[config.mk]
export PLATFORM = ihp-sg13g2
export DESIGN_NAME = output_packer
export DESIGN_NICKNAME = d
export VERILOG_FILES = /design/src/rtl/output_packer.sv
export SDC_FILE = /design/constraint.sdc
export NUM_CORES = 1
export LEC_CHECK = 0
export ABC_AREA = 1
export BUFFER_PORTS_ARGS = -buffer_cell sg13g2_buf_2
export CORE_AREA = 25 25 88 91
export DETAILED_ROUTE_END_ITERATION = 10
export DIE_AREA = 0 0 113 116
export GPL_TIMING_DRIVEN = 0
export HOLD_SLACK_MARGIN = 0.05
export PLACE_DENSITY_LB_ADDON = 0.08
export SYNTH_ARGS = -nofsm -noshare
export SYNTH_HDL_FRONTEND = slang
export SYNTH_SLANG_ARGS = --single-unit
[constraint.sdc]
create_clock -name clk -period 1.15 [get_ports clk]
set_input_delay 0.345 -clock clk [delete_from_list [all_inputs] [get_ports clk]]
set_output_delay 0.345 -clock clk [all_outputs]
set_load 0.01 [all_outputs]
[src/rtl/output_packer.sv]
// ----------------------------------------------------------------------------
// output_packer
//
// Byte-serial to parallel packer. Bytes arrive one per valid/ready handshake
// and are packed into a [0:8*n-1] vector, first byte in the leftmost slot.
// The vector is presented on a valid/ack handshake once n bytes have arrived,
// or earlier when flush closes a partial vector. Unfilled slots read 0 and
// out_len reports how many leading bytes are valid.
//
// Parameters:
//   n          bytes per packed vector (n >= 1)
//   CW         width of the byte count, derived as $clog2(n+1)
//
// Ports:
//   clk        clock, rising edge
//   rst_n      synchronous active-low reset
//   in_valid   byte offered on in_data
//   in_data    offered byte
//   in_ready   byte accepted this cycle when in_valid is also high
//   flush      close the current partial vector early
//   out_vec    packed vector; k-th accepted byte at out_vec[8*k +: 8]
//   out_len    number of valid bytes in out_vec (1..n)
//   out_valid  out_vec/out_len valid and held until out_ack
//   out_ack    consumer takes the vector when out_valid is high
// ----------------------------------------------------------------------------
module output_packer #(
    parameter  int n  = 2,
    localparam int CW = $clog2(n + 1)
) (
    input  logic            clk,
    input  logic            rst_n,
    input  logic            in_valid,
    input  logic [7:0]      in_data,
    output logic            in_ready,
    input  logic            flush,
    output logic [0:8*n-1]  out_vec,
    output logic [CW-1:0]   out_len,
    output logic            out_valid,
    input  logic            out_ack
);

    typedef enum logic [1:0] {
        S_IDLE,
        S_FILL,
        S_HOLD
    } state_t;

    state_t           r_state;
    logic [CW-1:0]    r_count;
    logic [0:8*n-1]   r_vec;
    logic [CW-1:0]    r_len;
    logic             r_valid;
    logic             r_ready;

    logic             w_accept;
    logic [CW-1:0]    w_count_next;
    logic             w_close;

    // r_ready is only ever high in FILL, so it doubles as the state qualifier.
    assign w_accept     = in_valid && r_ready;
    assign w_count_next = r_count + CW'(w_accept);

    // Close on the n-th byte, or on flush when at least one byte (possibly the
    // one arriving this cycle) is in the vector. A flush that lands on the
    // n-th byte yields the same length n as a normal completion.
    assign w_close = (r_state == S_FILL) &&
                     ((w_accept && (r_count == CW'(n - 1))) ||
                      (flush && (w_count_next != '0)));

    // NOTE: all state is updated with non-blocking assignments so every
    // register samples the pre-edge values of the others.
    always_ff @(posedge clk) begin
        if (!rst_n) begin
            r_state <= S_IDLE;
            r_count <= '0;
            // NOTE: the data vector is reset too, since unreceived slots
            // must read 0 and partial data must never leak past a reset.
            r_vec   <= '0;
            r_len   <= '0;
            r_valid <= 1'b0;
            r_ready <= 1'b0;
        end else begin
            case (r_state)
                S_IDLE: begin
                    r_state <= S_FILL;
                    r_ready <= 1'b1;
                end

                S_FILL: begin
                    if (w_accept) begin
                        // Decode the slot with constant selects so each byte
                        // lane is a plain enable-register.
                        for (int k = 0; k < n; k++) begin
                            if (r_count == CW'(k)) begin
                                r_vec[8*k +: 8] <= in_data;
                            end
                        end
                        r_count <= w_count_next;
                    end
                    if (w_close) begin
                        r_state <= S_HOLD;
                        r_len   <= w_count_next;
                        r_valid <= 1'b1;
                        r_ready <= 1'b0;
                    end
                end

                S_HOLD: begin
                    if (out_ack) begin
                        r_state <= S_FILL;
                        r_valid <= 1'b0;
                        r_vec   <= '0;
                        r_count <= '0;
                        r_ready <= 1'b1;
                    end
                end

                default: begin
                    r_state <= S_IDLE;
                    r_ready <= 1'b0;
                    r_valid <= 1'b0;
                end
            endcase
        end
    end

    assign in_ready  = r_ready;
    assign out_vec   = r_vec;
    assign out_len   = r_len;
    assign out_valid = r_valid;

endmodule

After elaboration in Yosys (flattened, before gate mapping)
Index checks and enable logic that the tools add are counted.

storage, ports and cells
  flip-flop bits (word level) = 24
  input bits = 13
  output and inout bits = 20
  word-level logic and storage cells = 49

cells by class
  bitwise gates (word level) = 1
  reduce and logical (&&, ||, !) cells = 15
  add/subtract/negate cells = 1
  equal/unequal tests = 8
  muxes and demuxes = 17

operators with widths
  kind                                                   number
  2-to-1 mux 16 bit                                      2
  one-hot mux 16 bit (2 select lines)                    1
  2-to-1 mux 8 bit                                       2
  2-to-1 mux 2 bit                                       4
  AND reduction 4 bit                                    2
  inequality test 2 bit, second input constant           3
  one-hot mux 1 bit (3 select lines)                     2
  one-hot mux 2 bit (3 select lines)                     1
  AND reduction 3 bit                                    2
  == test 2 x 1 -> 1 bit, second input constant          2
  logical AND 1 bit                                      4
  zero test 2 bit                                        2
  2-to-1 mux 1 bit                                       4
  inequality test 2 x 1 -> 1 bit, second input constant  2
  one-hot mux 2 bit (2 select lines)                     1
  AND reduction 2 bit                                    2
  nonzero test 2 bit                                     2
  adder 2 x 1 -> 2 bit                                   1
  == test 2 bit, second input constant                   1
  logical OR 1 bit                                       1
  NOT 1 bit                                              1

Longest topological paths before layout
Gate-level depths: netlist of the first run.

  depth after elaboration = 8
  depth in mapped cells = 9
  gate-level depth less buffers = 9

Worst setup path after synthesis of the first run
No wires, ideal clock.

  kind = input to register
  from = in in_valid
  to = reg r_vec (netlist bit out_vec[11])
  setup time = 130 ps
  path buffers = 0
  cell stages on the path = 8
  data required time = 1020 ps
  arrival time = 932 ps
  slack = 88 ps
  cells stage by stage = nand2_1 inv_1 nand2_1 o21ai_1 nand2_2 inv_4 nor2_1 nor3_1

on the way
  longest elaborated chain between the ends = 3

RTL lines
  item                                    line  text
  start: declaration                      32    input logic in_valid,
  logical AND 1 bit                       60    assign w_accept = in_valid && r_ready;
  inequality test 2 bit (no source line)  n/a
  AND reduction 4 bit (no source line)    n/a
  end signal: indexed assignment          95    r_vec[8*k +: 8] <= in_data;
  end: declaration                        50    logic [0:8*n-1] r_vec;

No other way between the ends.
A chain may end at the register's enable or synchronous reset.

Worst setup path after layout of the first run
  from = reg r_ready, in the netlist in_ready
  to = reg r_vec (netlist bit out_vec[3])

on the way
  longest elaborated chain between the ends = 3

RTL lines
  item                                    line  text
  start: declaration                      53    logic r_ready;
  start signal: assignment                81    r_ready <= 1'b0;
  start signal: assignment                86    r_ready <= 1'b1;
  start signal: assignment                104   r_ready <= 1'b0;
  logical AND 1 bit                       60
  inequality test 2 bit (no source line)  n/a
  AND reduction 4 bit (no source line)    n/a

No other way between the ends.

==> results of run 1 <==
==> worst paths after layout <==
check / startpoint / to / slack (ns)
max: in_ready / out_vec[3] / 0.09
min: out_vec[9] / out_vec[9] / 0.30
max reg2reg: in_ready / out_vec[3] / 0.09
min reg2reg: out_vec[9] / out_vec[9] / 0.30
==> kinds of logic after synthesis <==
kind of cell | count (synthesis) | share of synthesized area
compound gates | 37 | 0.172
buf+inv | 16 | 0.0559
flops | 23 | 0.578
other cells | 1 | 0.00372
simple gates | 46 | 0.190
==> worst max-delay path: stages, from the launching register on <==
cell and delay, ns:
dfrbpq_2 0.23, nand2_2 0.07, inv_1 0.05, nand2_2 0.05
o21ai_1 0.05, buf_2 0.11, nand2_2 0.08, inv_4 0.04
buf_4 0.11, nor2_1 0.05, nor3_2 0.09
==> registers in the layout (all words and copies together) (netlist names) <==
| name | cells |
|---|---|
| in_ready | 1 |
| out_valid | 1 |
| r_count | 2 |
| out_vec | 16 |
| r_state | 1 |
| out_len | 2 |
==> cells in the mapped netlist <==
master     n
a21oi_1   23
dfrbpq_1  23
nand2_1   17
o21ai_1   14
nor2_1    12
inv_1     10
nor3_1     8
buf_1      3
inv_4      3
nand2_2    3
nand3_1    3
nand2b_1   2
nor2b_1    1
tiehi      1
==> routing by layer <==
metal,vias up,track usage,share of wire
Metal5,-,0,0
Metal4,0,0,0.021
Metal3,18,0.0689,0.41
Metal2,423,0.114,0.57
Metal1,550,-,-
==> repair_timing <==
item / 4_1_cts / 5_1_grt
pin swaps: 3 / 2
resized for setup: 3 / 10
setup buffers: 4 / 4
endpoints found under the hold margin: 0 / 0
setup endpoints to repair: 12 / 18
==> cell usage in the layout, fill, tap and decap left out, drive strengths merged <==
cell type  Yosys  final
nand3          3      3
nand2b         2      2
dfrbpq        23     23
nor3           8      8
tiehi          1     23
buf            3     53
a21oi         23     23
nand2         20     20
nor2b          1      1
o21ai         14     14
nor2          12     12
inv           13     14
==> power by group <==
group          internal [mW]  switching (mW)  total, mW
combinational         0.0928           0.122      0.215
sequential              1.15          0.0202       1.17
clock                 0.0899           0.170      0.260
==> layout make-up <==
class,count,area (sq um),share of cell area
Sequential cell,23,1130,0.432
Multi-Input combinational cell,83,735,0.281
Timing Repair Buffer,45,421,0.161
Tie cell,23,167,0.0639
Inverter,13,87.1,0.0334
Clock buffer,5,45.4,0.0174
Buffer,3,21.8,0.00834
Clock inverter,1,5.44,0.00208
==> stage by stage <==
| stage | cells | hold WS (ns) | setup WS, ns | instance area [sq um] |
|---|---|---|---|---|
| global placement | 177 | 0.276 | -0.131 | 2400 |
| floorplan | 145 | 0.291 | 0.0880 | 2110 |
| global route | 196 | 0.315 | -0.0400 | 2610 |
| CTS | 192 | 0.305 | 0.0147 | 2520 |
| finish | 196 | 0.296 | 0.0912 | 2610 |
| detailed placement | 182 | 0.285 | -0.321 | 2430 |
==> impl_metrics.xml, run 1 <==
<?xml version="1.0" encoding="UTF-8"?>
<metrics>
  <group name="clocking">
    <metric name="clkLatencyLatePin" unit="ns">0.20</metric>
    <metric name="cts_sinks" unit="">23</metric>
    <metric name="tritoncts" unit="">done</metric>
    <metric name="htree_levels" unit="">2</metric>
    <metric name="cts_buffers" unit="">5</metric>
    <metric name="cts_max_path_buffers" unit="">2</metric>
    <metric name="cts_hold_repair_buffers" unit="">0</metric>
    <metric name="cts_root_buffer" unit="">buf_2</metric>
    <metric name="clk_transition_reported_paths" unit="ns">0.07</metric>
  </group>
  <group name="power_and_ir_drop">
    <metric name="power.ir.vdd_worst" unit="uV">5170</metric>
    <metric name="report.power.total" unit="mW">1.64</metric>
    <metric name="total_leakage_power" unit="nW">99.4</metric>
    <metric name="power.density" unit="nW/um^2">629</metric>
  </group>
  <group name="placement">
    <metric name="post-dp-hpwl" unit="microns">3200</metric>
    <metric name="number_of_buffer_cells_added_on_primary_ports" unit="">32</metric>
    <metric name="place_congestion" unit="">0.502</metric>
  </group>
  <group name="synthesis">
    <metric name="synthDominantAreaCellType" unit="">dfrbpq_1</metric>
    <metric name="synthDominantCellAreaShare" unit="">0.578</metric>
    <metric name="yosys_register_bits" unit="">23</metric>
    <metric name="ys_types" unit="">14</metric>
    <metric name="mappedNetlistArea" unit="sq um">1950</metric>
    <metric name="synth.area.top_cells" unit="">dfrbpq_1 (58%), a21oi_1 (11%), o21ai_1 (6.5%), nand2_1 (6.3%), nor2_1 (4.5%)</metric>
    <metric name="syn-instance-count" unit="">123</metric>
    <metric name="yosysWarningCount" unit="">1</metric>
    <metric name="postSynthAreaPerCell" unit="sq um">15.8</metric>
    <metric name="synth_seq_area_share" unit="">0.578</metric>
  </group>
  <group name="sta">
    <metric name="finalWorstPathRequiredPeriod" unit="ns">1.06</metric>
    <metric name="setup_violations" unit="">0</metric>
    <metric name="worst_relative_slew_slack" unit="">0.930</metric>
    <metric name="timing_hold_violations_final" unit="">0</metric>
    <metric name="number_of_max_fanout_violations_in_the_final_report" unit="">0</metric>
    <metric name="fmax" unit="MHz">944</metric>
    <metric name="worst_clock_skew" unit="ns">0.00810</metric>
    <metric name="timing_max_transition_violations_final" unit="">0</metric>
    <metric name="setup_tns" unit="ns">0</metric>
    <metric name="worstMarginPinSlew" unit="ns">0.176</metric>
    <metric name="post-route-period-util" unit="">0.921</metric>
  </group>
  <group name="global_route">
    <metric name="grt_antenna_before_repair" unit="">0</metric>
    <metric name="track_usage" unit="">0.0446</metric>
    <metric name="grt_pass1_vias" unit="">1012</metric>
    <metric name="grt_start_max_net_pins" unit="">9</metric>
    <metric name="grt_remaining_overflow" unit="">0</metric>
    <metric name="wire_length_of_the_first_global_routing_pass" unit="microns">6280</metric>
  </group>
  <group name="floorplanning">
    <metric name="cell_rows" unit="">17</metric>
    <metric name="nWellTaps" unit="">0</metric>
    <metric name="fp.coreArea" unit="sq um">4010</metric>
    <metric name="die-area" unit="sq um">13100</metric>
    <metric name="floorplan.io_pins" unit="">33</metric>
    <metric name="dieHeight" unit="microns">116</metric>
    <metric name="floorplan.initialDensity" unit="">0.486</metric>
    <metric name="dieWidth" unit="microns">113</metric>
  </group>
  <group name="worst_setup_path">
    <metric name="worst-setup-path-type" unit="">reg2reg</metric>
    <metric name="timing.critical_path.from_type" unit="">flip-flop</metric>
    <metric name="worst-path-max-fanout" unit="">8</metric>
    <metric name="critPathCaptureType" unit="">flip-flop</metric>
    <metric name="worst_endpoint_required_time" unit="ns">1.22</metric>
    <metric name="timing.reg2reg.worst_path_depth" unit="">10</metric>
    <metric name="worst-endpoint-arrival" unit="ns">1.13</metric>
  </group>
  <group name="detailed_routing">
    <metric name="drt_antenna_net_count" unit="">0</metric>
    <metric name="final_wirelength" unit="microns">4040</metric>
    <metric name="route.metal3.wl" unit="microns">1650</metric>
    <metric name="drtPass1Iterations" unit="">4</metric>
    <metric name="detail_route.drc_violations" unit="">0</metric>
    <metric name="drt-vias-per-instance" unit="">5.06</metric>
    <metric name="detail_route.wl_per_cell" unit="microns">20.6</metric>
    <metric name="detail_route.wirelength.metal2" unit="microns">2310</metric>
    <metric name="detailroute.wirelength.metal4" unit="microns">85</metric>
    <metric name="routed-via-count" unit="">991</metric>
    <metric name="detail_route.iter0.violations" unit="">51</metric>
  </group>
  <group name="cells_and_area">
    <metric name="finalNetCount" unit="">210</metric>
    <metric name="insertedDiodeCount" unit="">0</metric>
    <metric name="drive_above_1_share" unit="">0.281</metric>
    <metric name="finish.utilization" unit="">0.651</metric>
    <metric name="synthToLayoutAreaGrowth" unit="%">34.0</metric>
    <metric name="number_of_inserted_filler_cells_in_the_final_layout" unit="">212</metric>
  </group>
  <group name="run_status">
    <metric name="run_status" unit="">finished, final reports clean</metric>
  </group>
  <group name="hold_path">
    <metric name="worst_hold_path.num_cells" unit="">2</metric>
    <metric name="min-delay-path-class" unit="">reg2reg</metric>
  </group>
  <group name="run">
    <metric name="cap_violations" unit="">0</metric>
  </group>
</metrics>
Power figures use the tool's default switching activity.
==> run 2: changes to the inputs <==
SETUP_SLACK_MARGIN = 0.3   (was not set)
==> run 2 against run 1 <==
Effect of this change:
- fmax shrank 3.1%
- total power up 6.7%
- largest cell class unchanged
- register-to-register slack worse by 0.03 ns
- critical path depth is 1 lower
- die area did not move
- global-route usage increased by 0.75 points
- combinational power grew 46%
==> impl_metrics.xml, run 2 (synthesized netlist as in run 1, its figures left out) <==
<?xml version="1.0" encoding="UTF-8"?>
<metrics>
  <group name="run_status">
    <metric name="run_status" unit="">finished, final reports clean</metric>
  </group>
  <group name="cells_and_area">
    <metric name="layout.cell_area.non_filler" unit="sq um">3090</metric>
    <metric name="synthToLayoutAreaGrowth" unit="%">58.4</metric>
    <metric name="drive_above_1_share" unit="">0.365</metric>
    <metric name="finish.utilization" unit="">0.770</metric>
    <metric name="finalNetCount" unit="">244</metric>
    <metric name="largest_reg_flops" unit="">16</metric>
    <metric name="insertedDiodeCount" unit="">0</metric>
    <metric name="number_of_inserted_filler_cells_in_the_final_layout" unit="">182</metric>
    <metric name="most_common_cell_after_layout_fill_and_taps_aside" unit="">buf_1</metric>
    <metric name="layout.cells.most_common_list" unit="">buf_1 (39), buf_2 (36), tiehi (23), a21oi_1 (19), dfrbpq_1 (15)</metric>
  </group>
  <group name="detailed_routing">
    <metric name="drt-vias-per-instance" unit="">5.14</metric>
    <metric name="final_wirelength" unit="microns">5190</metric>
    <metric name="detail_route.wirelength.metal2" unit="microns">3050</metric>
    <metric name="drt_antenna_net_count" unit="">0</metric>
    <metric name="drtPass1Iterations" unit="">4</metric>
    <metric name="routed-via-count" unit="">1183</metric>
    <metric name="detailroute.wirelength.metal4" unit="microns">271</metric>
    <metric name="route.metal3.wl" unit="microns">1870</metric>
    <metric name="detail_route.wl_per_cell" unit="microns">22.6</metric>
    <metric name="detail_route.drc_violations" unit="">0</metric>
    <metric name="detail_route.iter0.violations" unit="">114</metric>
  </group>
  <group name="placement">
    <metric name="number_of_buffer_cells_added_on_primary_ports" unit="">32</metric>
    <metric name="placement_cell_area" unit="sq um">2440</metric>
    <metric name="dpl_worst_slack" unit="ns">-0.249</metric>
    <metric name="post-dp-hpwl" unit="microns">3340</metric>
    <metric name="place_congestion" unit="">0.503</metric>
  </group>
  <group name="global_route">
    <metric name="gr-max-usage-layer" unit="">Metal2</metric>
    <metric name="grt_antenna_before_repair" unit="">0</metric>
    <metric name="grt_start_max_net_pins" unit="">9</metric>
    <metric name="grt_pass1_vias" unit="">1150</metric>
    <metric name="use_metal4" unit="">0.00105</metric>
    <metric name="track_usage" unit="">0.0521</metric>
    <metric name="groute.layer.metal3.usage" unit="">0.0731</metric>
    <metric name="groute.layer.metal2.usage" unit="">0.141</metric>
    <metric name="grt_remaining_overflow" unit="">0</metric>
    <metric name="wire_length_of_the_first_global_routing_pass" unit="microns">7420</metric>
  </group>
  <group name="sta">
    <metric name="worst_relative_slew_slack" unit="">0.920</metric>
    <metric name="final.hold.worst_slack" unit="ns">0.308</metric>
    <metric name="timing_max_transition_violations_final" unit="">0</metric>
    <metric name="post-route-period-util" unit="">0.950</metric>
    <metric name="setup_violations" unit="">0</metric>
    <metric name="setup_tns" unit="ns">0</metric>
    <metric name="finalWorstSetupSlack" unit="ns">0.0575</metric>
    <metric name="grt_setup_unrepaired" unit="">yes</metric>
    <metric name="number_of_max_fanout_violations_in_the_final_report" unit="">0</metric>
    <metric name="timing_hold_violations_final" unit="">0</metric>
    <metric name="fmax" unit="MHz">915</metric>
    <metric name="worst_clock_skew" unit="ns">0.00156</metric>
    <metric name="finalWorstPathRequiredPeriod" unit="ns">1.09</metric>
    <metric name="worstMarginPinSlew" unit="ns">0.200</metric>
  </group>
  <group name="clocking">
    <metric name="clkLatencyLatePin" unit="ns">0.20</metric>
    <metric name="cts_max_path_buffers" unit="">2</metric>
    <metric name="cts_buffers" unit="">5</metric>
    <metric name="clk_transition_reported_paths" unit="ns">0.07</metric>
    <metric name="cts_root_buffer" unit="">buf_2</metric>
    <metric name="cts_hold_repair_buffers" unit="">0</metric>
    <metric name="cts_sinks" unit="">23</metric>
    <metric name="htree_levels" unit="">2</metric>
    <metric name="tritoncts" unit="">done</metric>
  </group>
  <group name="worst_setup_path">
    <metric name="worst_endpoint_required_time" unit="ns">1.21</metric>
    <metric name="worstPathCellList" unit="">inv_4, nand2_2, o21ai_1, buf_2, nand2_2, inv_4, buf_8, nor2_1, nor3_1</metric>
    <metric name="worst-endpoint-arrival" unit="ns">1.15</metric>
    <metric name="worst-setup-path-type" unit="">reg2reg</metric>
    <metric name="critPathCaptureType" unit="">flip-flop</metric>
    <metric name="worst-path-max-fanout" unit="">8</metric>
    <metric name="maximum_single_stage_delay_on_the_critical_path" unit="ns">0.22</metric>
    <metric name="crit_path_top_delay_cell" unit="">dfrbpq_2</metric>
    <metric name="timing.critical_path.from_type" unit="">flip-flop</metric>
  </group>
  <group name="floorplanning">
    <metric name="dieHeight" unit="microns">116</metric>
    <metric name="fp.coreArea" unit="sq um">4010</metric>
    <metric name="floorplan.initialDensity" unit="">0.486</metric>
    <metric name="cell_rows" unit="">17</metric>
    <metric name="dieWidth" unit="microns">113</metric>
    <metric name="floorplan.io_pins" unit="">33</metric>
    <metric name="die-area" unit="sq um">13100</metric>
    <metric name="nWellTaps" unit="">0</metric>
  </group>
  <group name="power_and_ir_drop">
    <metric name="power.ir.vdd_worst" unit="uV">3510</metric>
    <metric name="total_leakage_power" unit="nW">80.0</metric>
    <metric name="power.density" unit="nW/um^2">568</metric>
  </group>
  <group name="hold_path">
    <metric name="min-delay-path-class" unit="">reg2reg</metric>
  </group>
  <group name="run">
    <metric name="cap_violations" unit="">0</metric>
  </group>
</metrics>
run 2: cell type report:
| class | count | area, sq um | area share |
|---|---|---|---|
| inverters | 13 | 92.5 | 0.0300 |
| multi-input cells | 83 | 797 | 0.258 |
| tie cells | 23 | 167 | 0.0541 |
| plain buffers | 3 | 21.8 | 0.00705 |
| repair buffers | 79 | 816 | 0.265 |
| clock inverters | 1 | 5.44 | 0.00176 |
| clock buffers | 5 | 45.4 | 0.0147 |
| flip-flops and latches | 23 | 1140 | 0.370 |
run 2: report_power, final:
part | internal [mW] | switching (mW)
clock network | 0.0900 | 0.171
logic | 0.158 | 0.155
registers | 1.15 | 0.0257
run 2: path summary, 6_finish.rpt:
path,slack (ns),endpoint,cells past startpoint,start
max,0.06,out_vec[6],9,in_ready
min,0.31,out_len[0],2,out_len[0]
max reg2reg,0.06,out_vec[6],9,in_ready
min reg2reg,0.31,out_len[0],2,out_len[0]
run 2: timing repair:
action / CTS / global route
pin swaps: 15 / 10
gates resized for setup: 19 / 31
endpoints found under the setup margin: 28 / 43
setup buffers: 25 / 17
gates cloned: 0 / 0
run 2: per-stage QoR:
step           power [mW]  instances
5_1_grt              1.82        230
6_report             1.75        230
4_1_cts              1.67        213
3_5_place_dp         1.38        182
2_1_floorplan        1.29        145
3_3_place_gp         1.37        177
run 2: metal layers:
layer	part of all wire	up-vias
Metal1	-	619
Metal2	0.59	521
Metal3	0.36	43
Metal4	0.052	0
Metal5	0	-
run 2: critical path, delay by kind of cell (launching register included):
family	cells	cell delay, ns
buffers and inverters	4	0.30
and+or+nand+nor	4	0.30
DFF	1	0.22
AOI/OAI and AO/OA	1	0.12
==> run 3: changes to the inputs <==
CTS_BUF_LIST = sg13g2_buf_8 sg13g2_buf_16   (was not set)
==> run 3 against run 2 <==
Effect of this change:
- first-iteration DRC count is 35% lower
- worst hold slack got worse by 0.022 ns
- clock skew is 0.00071 ns higher
- die area did not move
- register-to-register slack gained 0.07 ns
- clock power up 98%
- global-route usage hardly changed
- clock-buffer cell count unchanged
- sequential share of layout area is 1.9 points higher
- wire length fell by 9.0%
- combinational power shrank 19%
- core utilization is 4.5 points lower
- critical endpoint is now out_vec[10]
- highest routed layer unchanged
==> impl_metrics.xml, run 3 (synthesized netlist as in run 1, its figures left out) <==
<?xml version="1.0" encoding="UTF-8"?>
<metrics>
  <group name="run_status">
    <metric name="run_status" unit="">finished, final reports clean</metric>
  </group>
  <group name="cells_and_area">
    <metric name="drive_above_1_share" unit="">0.356</metric>
    <metric name="number_of_inserted_filler_cells_in_the_final_layout" unit="">193</metric>
    <metric name="synthToLayoutAreaGrowth" unit="%">49.2</metric>
    <metric name="most_common_cell_after_layout_fill_and_taps_aside" unit="">buf_2</metric>
    <metric name="layout.cell_area.non_filler" unit="sq um">2910</metric>
    <metric name="layout.cells.most_common_list" unit="">buf_2 (35), tiehi (23), dfrbpq_1 (21), a21oi_1 (20), buf_1 (18)</metric>
    <metric name="finish.utilization" unit="">0.725</metric>
    <metric name="largest_reg_flops" unit="">16</metric>
    <metric name="insertedDiodeCount" unit="">0</metric>
    <metric name="layoutNonFillerInstCount" unit="">208</metric>
    <metric name="finalNetCount" unit="">222</metric>
  </group>
  <group name="worst_setup_path">
    <metric name="crit_path_top_delay_cell" unit="">buf_2</metric>
    <metric name="maximum_single_stage_delay_on_the_critical_path" unit="ns">0.12</metric>
    <metric name="worst-setup-path-type" unit="">in2reg</metric>
    <metric name="worst_endpoint_required_time" unit="ns">1.16</metric>
    <metric name="critPathCaptureType" unit="">flip-flop</metric>
    <metric name="cpLargestDelayFamily" unit="">buffers and inverters</metric>
    <metric name="critical_path_buffers_and_inverters" unit="">5</metric>
    <metric name="startpoint" unit="">in_valid</metric>
    <metric name="path_common_cell" unit="">nand2_2</metric>
    <metric name="worstPathCellList" unit="">buf_16, nand2_2, inv_2, nand2_2, o21ai_1, buf_2, nand2_2, inv_4, buf_8, o21ai_1, a21oi_1</metric>
    <metric name="worst-endpoint-arrival" unit="ns">1.07</metric>
    <metric name="regToRegStartpoint" unit="">in_ready</metric>
    <metric name="timing.critical_path.from_type" unit="">input port</metric>
    <metric name="worst-path-max-fanout" unit="">8</metric>
  </group>
  <group name="clocking">
    <metric name="cts_root_buffer" unit="">buf_8</metric>
    <metric name="cts_sinks" unit="">23</metric>
    <metric name="cts_buffers" unit="">5</metric>
    <metric name="htree_levels" unit="">2</metric>
    <metric name="clk_transition_reported_paths" unit="ns">0.03</metric>
    <metric name="cts_max_path_buffers" unit="">2</metric>
    <metric name="clkLatencyLatePin" unit="ns">0.14</metric>
    <metric name="cts_hold_repair_buffers" unit="">0</metric>
    <metric name="tritoncts" unit="">done</metric>
  </group>
  <group name="global_route">
    <metric name="grt_antenna_before_repair" unit="">0</metric>
    <metric name="wire_length_of_the_first_global_routing_pass" unit="microns">7390</metric>
    <metric name="grt_pass1_vias" unit="">1114</metric>
    <metric name="grt_start_max_net_pins" unit="">9</metric>
    <metric name="grt_remaining_overflow" unit="">0</metric>
    <metric name="track_usage" unit="">0.0523</metric>
  </group>
  <group name="placement">
    <metric name="dpl_worst_slack" unit="ns">-0.249</metric>
    <metric name="place_congestion" unit="">0.503</metric>
    <metric name="dp_cells" unit="">182</metric>
    <metric name="post-dp-hpwl" unit="microns">3340</metric>
    <metric name="placement_cell_area" unit="sq um">2440</metric>
    <metric name="number_of_buffer_cells_added_on_primary_ports" unit="">32</metric>
  </group>
  <group name="floorplanning">
    <metric name="nWellTaps" unit="">0</metric>
    <metric name="floorplan.io_pins" unit="">33</metric>
    <metric name="floorplan.initialDensity" unit="">0.486</metric>
    <metric name="dieWidth" unit="microns">113</metric>
    <metric name="fp.coreArea" unit="sq um">4010</metric>
    <metric name="dieHeight" unit="microns">116</metric>
    <metric name="die-area" unit="sq um">13100</metric>
    <metric name="cell_rows" unit="">17</metric>
  </group>
  <group name="sta">
    <metric name="setup_tns" unit="ns">0</metric>
    <metric name="finalWorstPathRequiredPeriod" unit="ns">1.05</metric>
    <metric name="number_of_max_fanout_violations_in_the_final_report" unit="">0</metric>
    <metric name="worstMarginPinSlew" unit="ns">0.187</metric>
    <metric name="timing_max_transition_violations_final" unit="">0</metric>
    <metric name="final.hold.worst_slack" unit="ns">0.286</metric>
    <metric name="finalWorstSetupSlack" unit="ns">0.0965</metric>
    <metric name="worst_relative_slew_slack" unit="">0.925</metric>
    <metric name="grt_setup_unrepaired" unit="">yes</metric>
    <metric name="setup_violations" unit="">0</metric>
    <metric name="fmax" unit="MHz">949</metric>
    <metric name="worst_clock_skew" unit="ns">0.00227</metric>
    <metric name="post-route-period-util" unit="">0.916</metric>
    <metric name="timing_hold_violations_final" unit="">0</metric>
  </group>
  <group name="detailed_routing">
    <metric name="drtPass1Iterations" unit="">4</metric>
    <metric name="route.metal3.wl" unit="microns">1720</metric>
    <metric name="detailroute.wirelength.metal4" unit="microns">261</metric>
    <metric name="routed-via-count" unit="">1075</metric>
    <metric name="detail_route.drc_violations" unit="">0</metric>
    <metric name="detail_route.wl_per_cell" unit="microns">22.7</metric>
    <metric name="drt_antenna_net_count" unit="">0</metric>
    <metric name="detail_route.iter0.violations" unit="">74</metric>
    <metric name="detail_route.wirelength.metal2" unit="microns">2740</metric>
    <metric name="final_wirelength" unit="microns">4720</metric>
    <metric name="drt-vias-per-instance" unit="">5.17</metric>
  </group>
  <group name="power_and_ir_drop">
    <metric name="power.ir.vdd_worst" unit="uV">5200</metric>
    <metric name="report.power.total" unit="mW">1.95</metric>
    <metric name="power.density" unit="nW/um^2">672</metric>
    <metric name="total_leakage_power" unit="nW">88.2</metric>
  </group>
  <group name="hold_path">
    <metric name="min-delay-path-class" unit="">reg2reg</metric>
    <metric name="worst_hold_startpoint" unit="">out_vec[1]</metric>
  </group>
  <group name="run">
    <metric name="cap_violations" unit="">0</metric>
  </group>
</metrics>
-- run 3: final cells by class --
cell class | count | area (sq um) | share of cell area
plain buffers | 3 | 21.8 | 0.00749
repair buffers | 57 | 595 | 0.205
flip-flops and latches | 23 | 1130 | 0.389
inverters | 13 | 92.5 | 0.0318
tie cells | 23 | 167 | 0.0574
clock inverters | 1 | 5.44 | 0.00187
clock buffers | 5 | 118 | 0.0406
multi-input cells | 83 | 777 | 0.267
-- run 3: per-layer routing --
| layer | track usage | part of all wire |
|---|---|---|
| Metal5 | 0 | 0 |
| Metal4 | 0.00352 | 0.055 |
| Metal3 | 0.0703 | 0.36 |
| Metal2 | 0.143 | 0.58 |
-- run 3: what timing repair did --
item,in CTS,in global routing
hold endpoints to repair,0,0
setup endpoints to repair,22,23
gates resized for setup,25,8
cloned,0,0
pin swaps,14,2
setup buffers,18,2
-- run 3: power breakdown --
part           switching (mW)  internal [mW]
registers              0.0236           1.16
clock network           0.193          0.323
logic                   0.137          0.117
-- run 3: worst paths after layout --
path	cells past startpoint	slack (ns)	to
setup reg to reg	10	0.13	out_vec[10]
hold / removal	2	0.29	out_vec[1]
hold reg to reg	2	0.29	out_vec[1]
setup / recovery	11	0.1	out_vec[10]
-- run 3: worst reg2reg max path, delay by kind of cell (launching register included) --
family	cells	stage delay [ns]
AO/OA/AOI/OAI	3	0.17
buffers and inverters	4	0.30
flip-flops	1	0.21
AND/OR/NAND/NOR	3	0.21
